## src/rtl/regfile_ctrl.sv

```systemverilog
// Requester-side controller for a single-port regfile (async read, sync write, active-low we_).
// Accepts READ/WRITE/ADD/FILL commands over valid-ready and returns read data over valid-ready.
module regfile_ctrl #(
  parameter int ADDR_W = 4,
  parameter int DATA_W = 32,
  parameter int DATA_D = 16
) (
  input  logic              clk,
  input  logic              reset_,
  input  logic              cmd_valid,
  output logic              cmd_ready,
  input  logic [1:0]        cmd_op,
  input  logic [ADDR_W-1:0] cmd_addr,
  input  logic [DATA_W-1:0] cmd_data,
  output logic              resp_valid,
  input  logic              resp_ready,
  output logic [DATA_W-1:0] resp_data,
  output logic              resp_err,
  output logic              busy,
  output logic [ADDR_W-1:0] rf_addr,
  output logic [DATA_W-1:0] rf_d_in,
  output logic              rf_we_,
  input  logic [DATA_W-1:0] rf_d_out
);

  localparam logic [1:0] OP_READ  = 2'b00;
  localparam logic [1:0] OP_WRITE = 2'b01;
  localparam logic [1:0] OP_ADD   = 2'b10;
  localparam logic [1:0] OP_FILL  = 2'b11;

  localparam logic [2:0] S_IDLE = 3'd0;
  localparam logic [2:0] S_RD   = 3'd1;
  localparam logic [2:0] S_WR   = 3'd2;
  localparam logic [2:0] S_RESP = 3'd3;
  localparam logic [2:0] S_FILL = 3'd4;

  localparam logic [ADDR_W-1:0] LAST_ADDR = ADDR_W'(DATA_D - 1);

  logic [2:0]        state_q, state_d;
  logic [1:0]        op_q, op_d;
  logic [DATA_W-1:0] data_q, data_d;
  logic              err_q, err_d;
  logic [DATA_W-1:0] resp_data_q, resp_data_d;
  logic              resp_err_q, resp_err_d;
  logic [ADDR_W-1:0] rf_addr_q, rf_addr_d;
  logic [DATA_W-1:0] rf_d_in_q, rf_d_in_d;
  logic              rf_we_n_q, rf_we_n_d;
  logic [ADDR_W-1:0] fill_cnt_q, fill_cnt_d;
  logic              cmd_in_range;

  assign cmd_in_range = ({1'b0, cmd_addr} < (ADDR_W+1)'(DATA_D));

  always_comb begin
    // NOTE: every signal assigned here gets a default first, so no path can leave one unassigned and infer a latch.
    state_d     = state_q;
    op_d        = op_q;
    data_d      = data_q;
    err_d       = err_q;
    resp_data_d = resp_data_q;
    resp_err_d  = resp_err_q;
    rf_addr_d   = rf_addr_q;
    rf_d_in_d   = rf_d_in_q;
    rf_we_n_d   = 1'b1;
    fill_cnt_d  = fill_cnt_q;

    case (state_q)
      S_IDLE: begin
        if (cmd_valid) begin
          op_d   = cmd_op;
          data_d = cmd_data;
          err_d  = ~cmd_in_range;
          case (cmd_op)
            OP_WRITE: begin
              state_d   = S_WR;
              rf_addr_d = cmd_addr;
              rf_d_in_d = cmd_data;
              rf_we_n_d = ~cmd_in_range;
            end
            OP_FILL: begin
              state_d    = S_FILL;
              fill_cnt_d = '0;
              rf_addr_d  = '0;
              rf_d_in_d  = cmd_data;
              rf_we_n_d  = 1'b0;
            end
            default: begin
              state_d   = S_RD;
              rf_addr_d = cmd_addr;
            end
          endcase
        end
      end
      S_RD: begin
        // Out-of-range reads report zero rather than whatever the regfile decodes.
        resp_data_d = err_q ? '0 : rf_d_out;
        resp_err_d  = err_q;
        if (op_q == OP_ADD) begin
          state_d   = S_WR;
          rf_d_in_d = rf_d_out + data_q;
          rf_we_n_d = err_q;
        end else begin
          state_d = S_RESP;
        end
      end
      S_WR:   state_d = (op_q == OP_ADD) ? S_RESP : S_IDLE;
      S_RESP: if (resp_ready) state_d = S_IDLE;
      S_FILL: begin
        if (fill_cnt_q == LAST_ADDR) begin
          state_d = S_IDLE;
        end else begin
          fill_cnt_d = fill_cnt_q + 1'b1;
          rf_addr_d  = fill_cnt_q + 1'b1;
          rf_we_n_d  = 1'b0;
        end
      end
      default: state_d = S_IDLE;
    endcase
  end

  always_ff @(posedge clk or negedge reset_) begin
    if (!reset_) begin
      state_q     <= S_IDLE;
      op_q        <= OP_READ;
      data_q      <= '0;
      err_q       <= 1'b0;
      resp_data_q <= '0;
      resp_err_q  <= 1'b0;
      rf_addr_q   <= '0;
      rf_d_in_q   <= '0;
      rf_we_n_q   <= 1'b1;
      fill_cnt_q  <= '0;
    end else begin
      // NOTE: non-blocking assignments so every register samples pre-edge values regardless of statement order.
      state_q     <= state_d;
      op_q        <= op_d;
      data_q      <= data_d;
      err_q       <= err_d;
      resp_data_q <= resp_data_d;
      resp_err_q  <= resp_err_d;
      rf_addr_q   <= rf_addr_d;
      rf_d_in_q   <= rf_d_in_d;
      rf_we_n_q   <= rf_we_n_d;
      fill_cnt_q  <= fill_cnt_d;
    end
  end

  assign cmd_ready  = (state_q == S_IDLE);
  assign resp_valid = (state_q == S_RESP);
  assign busy       = (state_q != S_IDLE);
  assign resp_data  = resp_data_q;
  assign resp_err   = resp_err_q;
  assign rf_addr    = rf_addr_q;
  assign rf_d_in    = rf_d_in_q;
  assign rf_we_     = rf_we_n_q;

endmodule

```

## config.mk

```make
export PLATFORM = ihp-sg13g2
export DESIGN_NAME = regfile_ctrl
export DESIGN_NICKNAME = d
export VERILOG_FILES = /design/src/rtl/regfile_ctrl.sv
export SDC_FILE = /design/constraint.sdc
export NUM_CORES = 1
export LEC_CHECK = 0
export BUFFER_PORTS_ARGS = -buffer_cell sg13g2_buf_2
export CORE_MARGIN = 20
export CORE_UTILIZATION = 45
export CTS_CLUSTER_SIZE = 8
export DETAILED_ROUTE_END_ITERATION = 10
export GPL_TIMING_DRIVEN = 1
export PLACE_DENSITY = 0.76
export SLEW_MARGIN = 25
export SYNTH_ARGS = -nofsm -noshare
export SYNTH_HDL_FRONTEND = slang
export SYNTH_SLANG_ARGS = --single-unit
```

## constraint.sdc

```tcl
create_clock -name clk -period 3.1 [get_ports clk]
set_input_delay 0 -clock clk [delete_from_list [all_inputs] [get_ports clk]]
set_output_delay 0 -clock clk [all_outputs]
set_load 0.01 [all_outputs]
```

==> results of run 1 <==
==> flip-flops by register name, indices dropped and copies added (netlist names) <==
register and flops:
data_q 32, op_q 2, rf_d_in 32, resp_data 32
fill_cnt_q 4, state_q 3, rf_addr 4, rf_we_ 1
==> worst max-delay path: stages (launching register included) <==
cell and delay (ns):
dfrbpq_1 0.23, xor2_1 0.25, nand3_1 0.12, nor3_1 0.16, a21o_1 0.17, o21ai_1 0.09
a22oi_1 0.36, a221oi_1 0.24, o21ai_1 0.17, a21oi_2 0.11, a21oi_2 0.08, xnor2_1 0.07
a221oi_1 0.13
==> worst paths after layout <==
path                       cells after the start  slack [ns]     endpoint
hold / removal                                 4        0.07       rf_we_
min in group asynchronous                      2        0.31   data_q[29]
setup / recovery                              12        0.77  rf_d_in[25]
hold reg to reg                                2        0.28   rf_d_in[0]
max in group asynchronous                      6        1.93   data_q[20]
setup reg to reg                              12        0.77  rf_d_in[25]
==> metal layers <==
layer | part of all wire (%) | global-route usage (%) | vias to the layer above
Metal1 | - | - | 2860
Metal2 | 54 | 22.0 | 2577
Metal3 | 43 | 13.0 | 123
Metal4 | 3.0 | 0 | 2
Metal5 | 0.16 | 0 | -
==> report_power, final <==
part	switching, W	internal (W)
sequential	0.000337	0.00292
clock	0.000406	0.000775
combinational	0.00139	0.00131
total	0.00213	0.00501
==> kinds of logic (layout without fill, tap and decap cells) <==
kind of cell	after synthesis	after routing	synth area share, %
compound gates	154	154	13.9
xor+xnor	59	59	7.60
buf+inv	59	299	3.72
flops	110	110	47.8
mux	69	69	11.1
other cells	1	1	0.0644
simple gates	210	210	15.8
==> cell usage in the layout, fill, tap and decap left out <==
cell type,instances
buf_2,147
dfrbpq_1,110
o21ai_1,80
nand2_1,73
dlygate4sd3_1,72
mux2_1,69
buf_1,45
xnor2_1,41
nor2_1,36
a21oi_1,33
inv_1,18
xor2_1,18
nand3_1,17
a21o_1,16
buf_16,16
and2_1,15
a221oi_1,15
or2_1,13
nor3_1,13
nand2b_1,12
a22oi_1,8
nor2b_1,7
nand3b_1,6
nor4_1,6
and3_1,4
nand4_1,3
or3_1,2
and4_1,2
a21oi_2,2
and3_2,1
tielo,1
buf_8,1
==> stage by stage <==
stage               hold slack [ns]  power, W  std cells
finish                       0.0699   0.00714        902
CTS                          0.0476   0.00715        902
global route                 0.0698   0.00754        902
floorplan                    0.0970   0.00503        662
detailed placement            0.207   0.00589        811
global placement              0.203   0.00583        811
==> layout make-up <==
class | instances | area (µm²) | share of cell area, %
clock buffer | 17 | 749 | 5.16
timing repair buffer | 264 | 2840 | 19.5
sequential | 110 | 5390 | 37.1
multi-input combinational | 492 | 5450 | 37.5
inverter | 16 | 87.1 | 0.599
clock inverter | 2 | 10.9 | 0.0749
tie | 1 | 7.26 | 0.0499
==> timing repair <==
| item | 4_1_cts | 5_1_grt |
|---|---|---|
| setup buffers | 0 | 0 |
| hold buffers | 72 | 0 |
| gates resized for setup | 0 | 0 |
| endpoints found under the hold margin | 110 | 0 |
==> metrics, run 1 <==
status=finished, violations left; failing checks=fanout limit; Clk Tree Root Cell=buf_8; first-pass GRT wire length=~38 mm; PD cells=about 490 nW/µm²; CTS buffer count=17; worst slew pin tran=0.538 ns; initial antenna violation count=0; Required @ worst endpoint=3.26 ns; Commonest cells post-synth=dfrbpq_1, o21ai_1, nand2_1; global placement routability congestion=0.540; Max clock buf depth=2; Starting Density=46.0%; Max Fclk=0.429 GHz; area fraction of the dominant cell type after synthesis=47.8%; Worst R2R Start=data_q[12]; Setup violations, final=0; final max-slew violation count=0; pre-CTS WS=0.804 ns; Setup Crit Path Kind=reg -> reg; register area share after synthesis=47.8%; syn_nets=736; HP Class=in -> reg; placed cell areas=12,600 µm²; pin count of the biggest net entering global routing=17; Detail Route Antenna Nets=0; max-fanout violation count=1; Std-Cell Rows=41; Synth area leaders=dfrbpq_1, mux2_1, o21ai_1; Fin Clk Skew=around 0.0045 ns; CTS tree=built; WL Metal4=755 µm; # port buffers=145; hold wc startpoint=cmd_valid; area of the die=between 30,000 and 40,000 µm²; minimum clock period=2.33 ns; dpl hpwl=19.0 mm; Final period util=around three quarters; maxcap violations=0; final instance area=14,500 µm²; Finished Core Util=59.4%; Worst EP arrival=2.49 ns; Gate Count Post-Synth=662; Total GRT Usage=8.49%; Syn Area/Cell=17.0 µm²; Avg WL per Cell=roughly 28 µm; final hold vios=0; final worst slack=0.768 ns; Initial DRC Count=252; Slew HR=78.6%; Yosys reg bits=110; Ant. Diodes=0; crit-path max FO=8; drt via density=6.17; final WL=25.1 mm; clk sinks=between 100 and 150; Metal3 wire length=10.7 mm; Metal2 Wirelength=roughly 14 mm; top_reg_cell synth=dfrbpq_1; # fillers=1,239; area leader, netlist=dfrbpq_1; CP Capture Type=flop; DRT Pass-1 Iters=5; Worst Setup SP=data_q[12]; peak supply drop=approximately 0.0045 V; Startpoint Class=flop; RSZ-0062 raised after global routing=no; setup TNS=0 ns; via count=5,562; Reg clk slew, reported paths=roughly 0.030 ns; tapcells inserted=0; Post-Syn Area=~11,000 µm²; Netlist cell types=30; Skew-Pair Late Insertion Delay=around 0.3 ns; Nets=976; Remaining Overflow, GRT=0; htree depth=4; cell with the most instances after synthesis=dfrbpq_1; Syn. warnings=1; chip width=198 µm; number of I/O pins=147; proportion of layout cells with a drive suffix above 1=18.5%; leakage power=741 nW; core area=24,500 µm²; Area Overhead vs Synth=29.0%; vias in the first global route=5,651; DR DRC count=0; Die Height=between 150 and 200 µm
No activity file was read; power rests on OpenSTA's default activity.
==> inputs of run 2 (changes only) <==
--- a/config.mk
+++ b/config.mk
@@ -5,13 +5,14 @@
 export SDC_FILE = /design/constraint.sdc
 export NUM_CORES = 1
 export LEC_CHECK = 0
+export ABC_AREA = 1
 export BUFFER_PORTS_ARGS = -buffer_cell sg13g2_buf_2
 export CORE_MARGIN = 20
 export CORE_UTILIZATION = 45
 export CTS_CLUSTER_SIZE = 8
 export DETAILED_ROUTE_END_ITERATION = 10
 export GPL_TIMING_DRIVEN = 1
-export PLACE_DENSITY = 0.76
+export PLACE_DENSITY = 0.77
 export SLEW_MARGIN = 25
 export SYNTH_ARGS = -nofsm -noshare
 export SYNTH_HDL_FRONTEND = slang
==> constraint.sdc (replaced) <==
create_clock -name clk -period 2.2 [get_ports clk]
set_input_delay 0 -clock clk [delete_from_list [all_inputs] [get_ports clk]]
set_output_delay 0 -clock clk [all_outputs]
set_load 0.01 [all_outputs]
==> metrics, run 2 <==
Die Height=a little under 200 µm; HP Class=in -> reg; dpl hpwl=around 19 mm; register area share after synthesis=50.1%; drt via density=5.60; final hold vios=0; Max clock buf depth=2; Detail Route Antenna Nets=0; failing checks=fanout limit, setup timing; Synth area leaders=dfrbpq_1, a21oi_1, o21ai_1; tapcells inserted=0; fin cells=1,097; area leader, netlist=dfrbpq_1; Required @ worst endpoint=approximately 2.4 ns; Reg clk slew, reported paths=0.03 ns; main combinational cell family by area after synthesis=simple AND/OR/NAND/NOR gates; Netlist cell types=27; # port buffers=145; final worst slack=-0.593 ns; CP Capture Type=flop; top_reg_cell synth=dfrbpq_1; vias in the first global route=6,283; initial antenna violation count=0; Slew HR=a little under nine tenths; PD cells=668 nW/µm²; mux cell area share after synthesis=roughly 3.4%; Finished Core Util=around two thirds; status=finished, violations left; Nets=~1,200; crit-path max FO=3; worst slew pin tran=0.350 ns; CTS tree=built; Syn. warnings=1; Commonest cells post-synth=dfrbpq_1, inv_1, nand2_1; Worst EP arrival=2.98 ns; Total GRT Usage=9.64%; chip width=195 µm; final instance area=15,100 µm²; RSZ-0062 raised after global routing=yes; Clk Tree Root Cell=buf_8; Avg WL per Cell=25.0 µm; DR DRC count=0; area of the die=37,900 µm²; proportion of layout cells with a drive suffix above 1=21.3%; Max Fclk=0.358 GHz; Yosys reg bits=110; Setup violations, final=15; Syn Area/Cell=14.8 µm²; DRT Pass-1 Iters=4; Setup Crit Path Kind=reg -> reg; number of instances in the placed design=929; max-fanout violation count=1; first-pass GRT wire length=42.1 mm; maxcap violations=0; leakage power=638 nW; minimum clock period=2.79 ns; Startpoint Class=flop; core area=23,300 µm²; most common cell after layout, fill and taps aside=buf_2; CTS buffer count=17; CP max stage delay=0.21 ns; Slowest-stage cell, CP=dfrbpq_1; htree depth=4; Skew-Pair Late Insertion Delay=0.31 ns; Starting Density=between 40% and 50%; clk sinks=between 100 and 150; Final period util=127%; Remaining Overflow, GRT=0; Ant. Diodes=0; global placement routability congestion=0.549; Gate Count Post-Synth=728; placed cell areas=12,500 µm²; xor/xnor cell area share of the yosys netlist=3.64%; peak supply drop=0.00653 V; Initial DRC Count=355; final max-slew violation count=0; Post-Syn Area=roughly 11,000 µm²; area fraction of the dominant cell type after synthesis=between 50% and 60%; most numerous cell on the critical path=buf_1; pin count of the biggest net entering global routing=17; Std-Cell Rows=40; area fraction in compound gates after synthesis=15.9%; Fin Clk Skew=0.0130 ns; final WL=27.5 mm; number of I/O pins=147; cell with the most instances after synthesis=dfrbpq_1; worst hold slack=0.147 ns; via count=between 6,000 and 7,000; simple-gate portion of the synthesized area=19.3%; Area Overhead vs Synth=40.0%; syn_nets=around 800; most frequent cells in the layout=buf_2, buf_1, dfrbpq_1
## run 2: area by class of cell
cell class,count,area (µm²)
sequential,110,5390
inverter,106,588
multi-input combinational,485,4600
clock buffer,30,844
fill,1137,8230
timing repair buffer,363,3630
clock inverter,2,10.9
tie,1,7.26
## run 2: what timing repair did
| action | in CTS | in global routing |
|---|---|---|
| setup buffers | 85 | 29 |
| gates resized for setup | 5 | 19 |
| hold endpoints to repair | 105 | 0 |
| hold buffers | 73 | 0 |
| endpoints found under the setup margin | 10 | 17 |
| pin swaps | 4 | 15 |
| cloned | 0 | 0 |
## run 2: path summary, 6_finish.rpt
check | startpoint | to | slack, ns | cells past startpoint
hold / removal | rf_d_out[1] | rf_d_in[1] | 0.15 | 6
setup reg to reg | data_q[1] | rf_d_in[6] | -0.59 | 31
min in group asynchronous | reset_ | rf_d_in[26] | 0.32 | 2
max in group asynchronous | reset_ | data_q[18] | 1.28 | 5
setup / recovery | data_q[1] | rf_d_in[6] | -0.59 | 31
hold reg to reg | rf_d_in[28] | rf_d_in[28] | 0.29 | 2
## run 2: logic make-up (layout without fill, tap and decap cells)
| kind of cell | after synthesis | count (layout) |
|---|---|---|
| AOI/OAI and AO/OA | 183 | 183 |
| xor gates and xnor gates | 27 | 27 |
| buffers and inverters | 132 | 501 |
| DFF | 110 | 110 |
| muxes | 20 | 20 |
| other | 1 | 1 |
| and+or+nand+nor | 255 | 255 |
## run 2: report_power, final
| part | switching, W | total, W | internal, W |
|---|---|---|---|
| clock | 0.000586 | 0.00174 | 0.00116 |
| sequential | 0.000355 | 0.00440 | 0.00405 |
| combinational | 0.00216 | 0.00392 | 0.00175 |
## run 2: critical path: cells and delay by family (launching register included)
kind | cells | cell delay, ns
compound gates | 4 | 0.45
simple gates | 6 | 0.40
flops | 1 | 0.21
buf+inv | 20 | 1.48
xor+xnor | 1 | 0.15
## run 2: per-stage QoR
stage / worst slack, ns / power (W) / setup TNS, ns
floorplan: -0.0877 / 0.00651 / -0.177
global placement: -0.103 / 0.00772 / -0.319
detailed placement: -0.208 / 0.00781 / -1.22
CTS: -0.188 / 0.00999 / -1.97
global route: -0.696 / 0.0107 / -6.41
finish: -0.593 / 0.0101 / -3.56
## run 2: routing by layer
layer	wire length [µm]	part of all wire (%)	track usage, %
Metal5	18	0.066	0
Metal4	1360	4.9	0.803
Metal3	11500	42	14.4
Metal2	14600	53	24.6
==> inputs of run 3 (changes only) <==
--- a/config.mk
+++ b/config.mk
@@ -17,3 +17,4 @@
 export SYNTH_ARGS = -nofsm -noshare
 export SYNTH_HDL_FRONTEND = slang
 export SYNTH_SLANG_ARGS = --single-unit
+export TNS_END_PERCENT = 50
==> metrics, run 3 (synthesis results as in run 2) <==
status=finished, violations left; failing checks=fanout limit, setup timing; CTS tree=built; tapcells inserted=0; Fin Clk Skew=0.0126 ns; Std-Cell Rows=40; Reg2Reg Setup Slack=-0.28 ns; hold wc startpoint=rf_d_out[4]; GRT Metal4 Usage=less than 1%; global placement routability congestion=0.548; Ant. Diodes=0; Worst R2R Start=data_q[1]; htree depth=4; DR DRC count=0; Slowest-stage cell, CP=dfrbpq_2; chip width=195 µm; fin cells=around 1,100; # fillers=1,142; final WL=27.0 mm; most frequent cells in the layout=buf_2, buf_1, dfrbpq_1; Setup Crit Path Kind=reg -> reg; CP max stage delay=around 0.21 ns; first-pass GRT wire length=around 42 mm; Clk Tree Root Cell=buf_8; most numerous cell on the critical path=nand2_2; FF/Latch Area=5390 µm²; final hold vios=0; peak supply drop=0.0187 V; Max clock buf depth=2; final max-slew violation count=0; Required @ worst endpoint=roughly 2.4 ns; initial antenna violation count=0; Area Overhead vs Synth=39.7%; GRT Metal3 Usage=14.7%; Min-Delay Path Depth=6; Final period util=113%; number of I/O pins=147; worst hold slack=between 0.1 and 0.15 ns; RSZ-0062 raised after global routing=yes; Total GRT Usage=9.65%; Metal2 GRT Util=between 20% and 30%; CP Capture Type=flop; via count=about 6,100; Detail Route Antenna Nets=0; Nets=1,156; Initial DRC Count=430; Metal3 wire length=11.4 mm; clk sinks=110; Reg2Reg Depth=35; Skew-Pair Late Insertion Delay=0.31 ns; minimum clock period=2.48 ns; Starting Density=a little under half; number of instances in the placed design=935; global route hottest layer=Metal2; Startpoint Class=flop; leakage power=640 nW; hold path endpoint=rf_d_in[4]; Max Fclk=slightly above 0.4 GHz; area of the die=37,900 µm²; DRT Pass-1 Iters=5; Avg WL per Cell=24.6 µm; vias in the first global route=6,324; Slew HR=89.3%; proportion of layout cells with a drive suffix above 1=between 20% and 30%; Tot Pwr=0.0100 W; drt via density=5.54; Buffers & Inverters on Critical Path=0; HP Class=in -> reg; most common cell after layout, fill and taps aside=buf_2; final worst slack=-0.281 ns; Worst EP arrival=2.67 ns; largest delay contributor family on the critical path=simple AND/OR/NAND/NOR gates; # port buffers=about 150; Setup violations, final=13; dpl hpwl=18.9 mm; core area=23,300 µm²; Remaining Overflow, GRT=0; PD cells=approximately 670 nW/µm²; Die Height=195 µm; max-fanout violation count=1; maxcap violations=0; WL Metal4=approximately 1.3 mm; Metal2 Wirelength=14.3 mm; Multi-input gate area=4580 µm²; CTS buffer count=17; worst slew pin tran=0.269 ns; crit-path max FO=3; Reg clk slew, reported paths=0.03 ns; pin count of the biggest net entering global routing=17; FF-to-FF End=rf_d_in[30]
[run 3: timing repair]
action / CTS / global route
hold buffers: 73 / 0
resized for setup: 1 / 16
cloned: 0 / 0
pin swaps: 2 / 7
endpoints found under the hold margin: 104 / 0
setup endpoints to repair: 8 / 19
setup buffers: 80 / 7
[run 3: layer usage]
layer	share of wire (%)	vias up
Metal2	53	2733
Metal3	42	198
Metal4	4.8	4
Metal1	-	3136
Metal5	0.041	-
[run 3: how the worst max path moves through the flow]
stage / startpoint / end / slack, ns / cells after the start
6_report: data_q[1] / rf_d_in[30] / -0.28 / 35
5_1_grt: data_q[1] / rf_d_in[30] / -0.48 / 35
4_1_cts: data_q[0] / rf_d_in[30] / -0.14 / 35
3_5_place_dp: data_q[1] / rf_d_in[30] / -0.15 / 35
3_3_place_gp: data_q[0] / rf_d_in[30] / -0.09 / 35
2_1_floorplan: data_q[0] / rf_d_in[30] / -0.09 / 35
[run 3: layout make-up]
cell class | count | share of cell area (%)
tie | 1 | 0.0483
clock inverter | 2 | 0.0724
clock buffer | 30 | 5.61
sequential | 110 | 35.9
multi-input combinational | 485 | 30.5
inverter | 106 | 3.91
timing repair buffer | 361 | 24.0
[run 3: worst register-to-register path, delay by kind of cell, from the launching register on]
| family | cells | stage delay, ns |
|---|---|---|
| compound gates | 4 | 0.37 |
| simple gates | 31 | 1.78 |
| flops | 1 | 0.21 |
[run 3: stage by stage]
stage / setup TNS, ns / instance area (µm²) / setup slack [ns] / utilization, %
finish: -2.10 / 15000 / -0.281 / 64.5
global route: -4.84 / 15000 / -0.479 / 64.5
CTS: -1.13 / 15100 / -0.141 / 65.0
detailed placement: -0.787 / 12500 / -0.152 / 53.7
global placement: -0.320 / 12500 / -0.0872 / 53.7
floorplan: -0.170 / 10800 / -0.0879 / -
[run 3: power by group]
group	total [W]	switching, W	internal (W)
registers	0.00440	0.000350	0.00405
clock network	0.00176	0.000601	0.00116
logic	0.00384	0.00211	0.00173
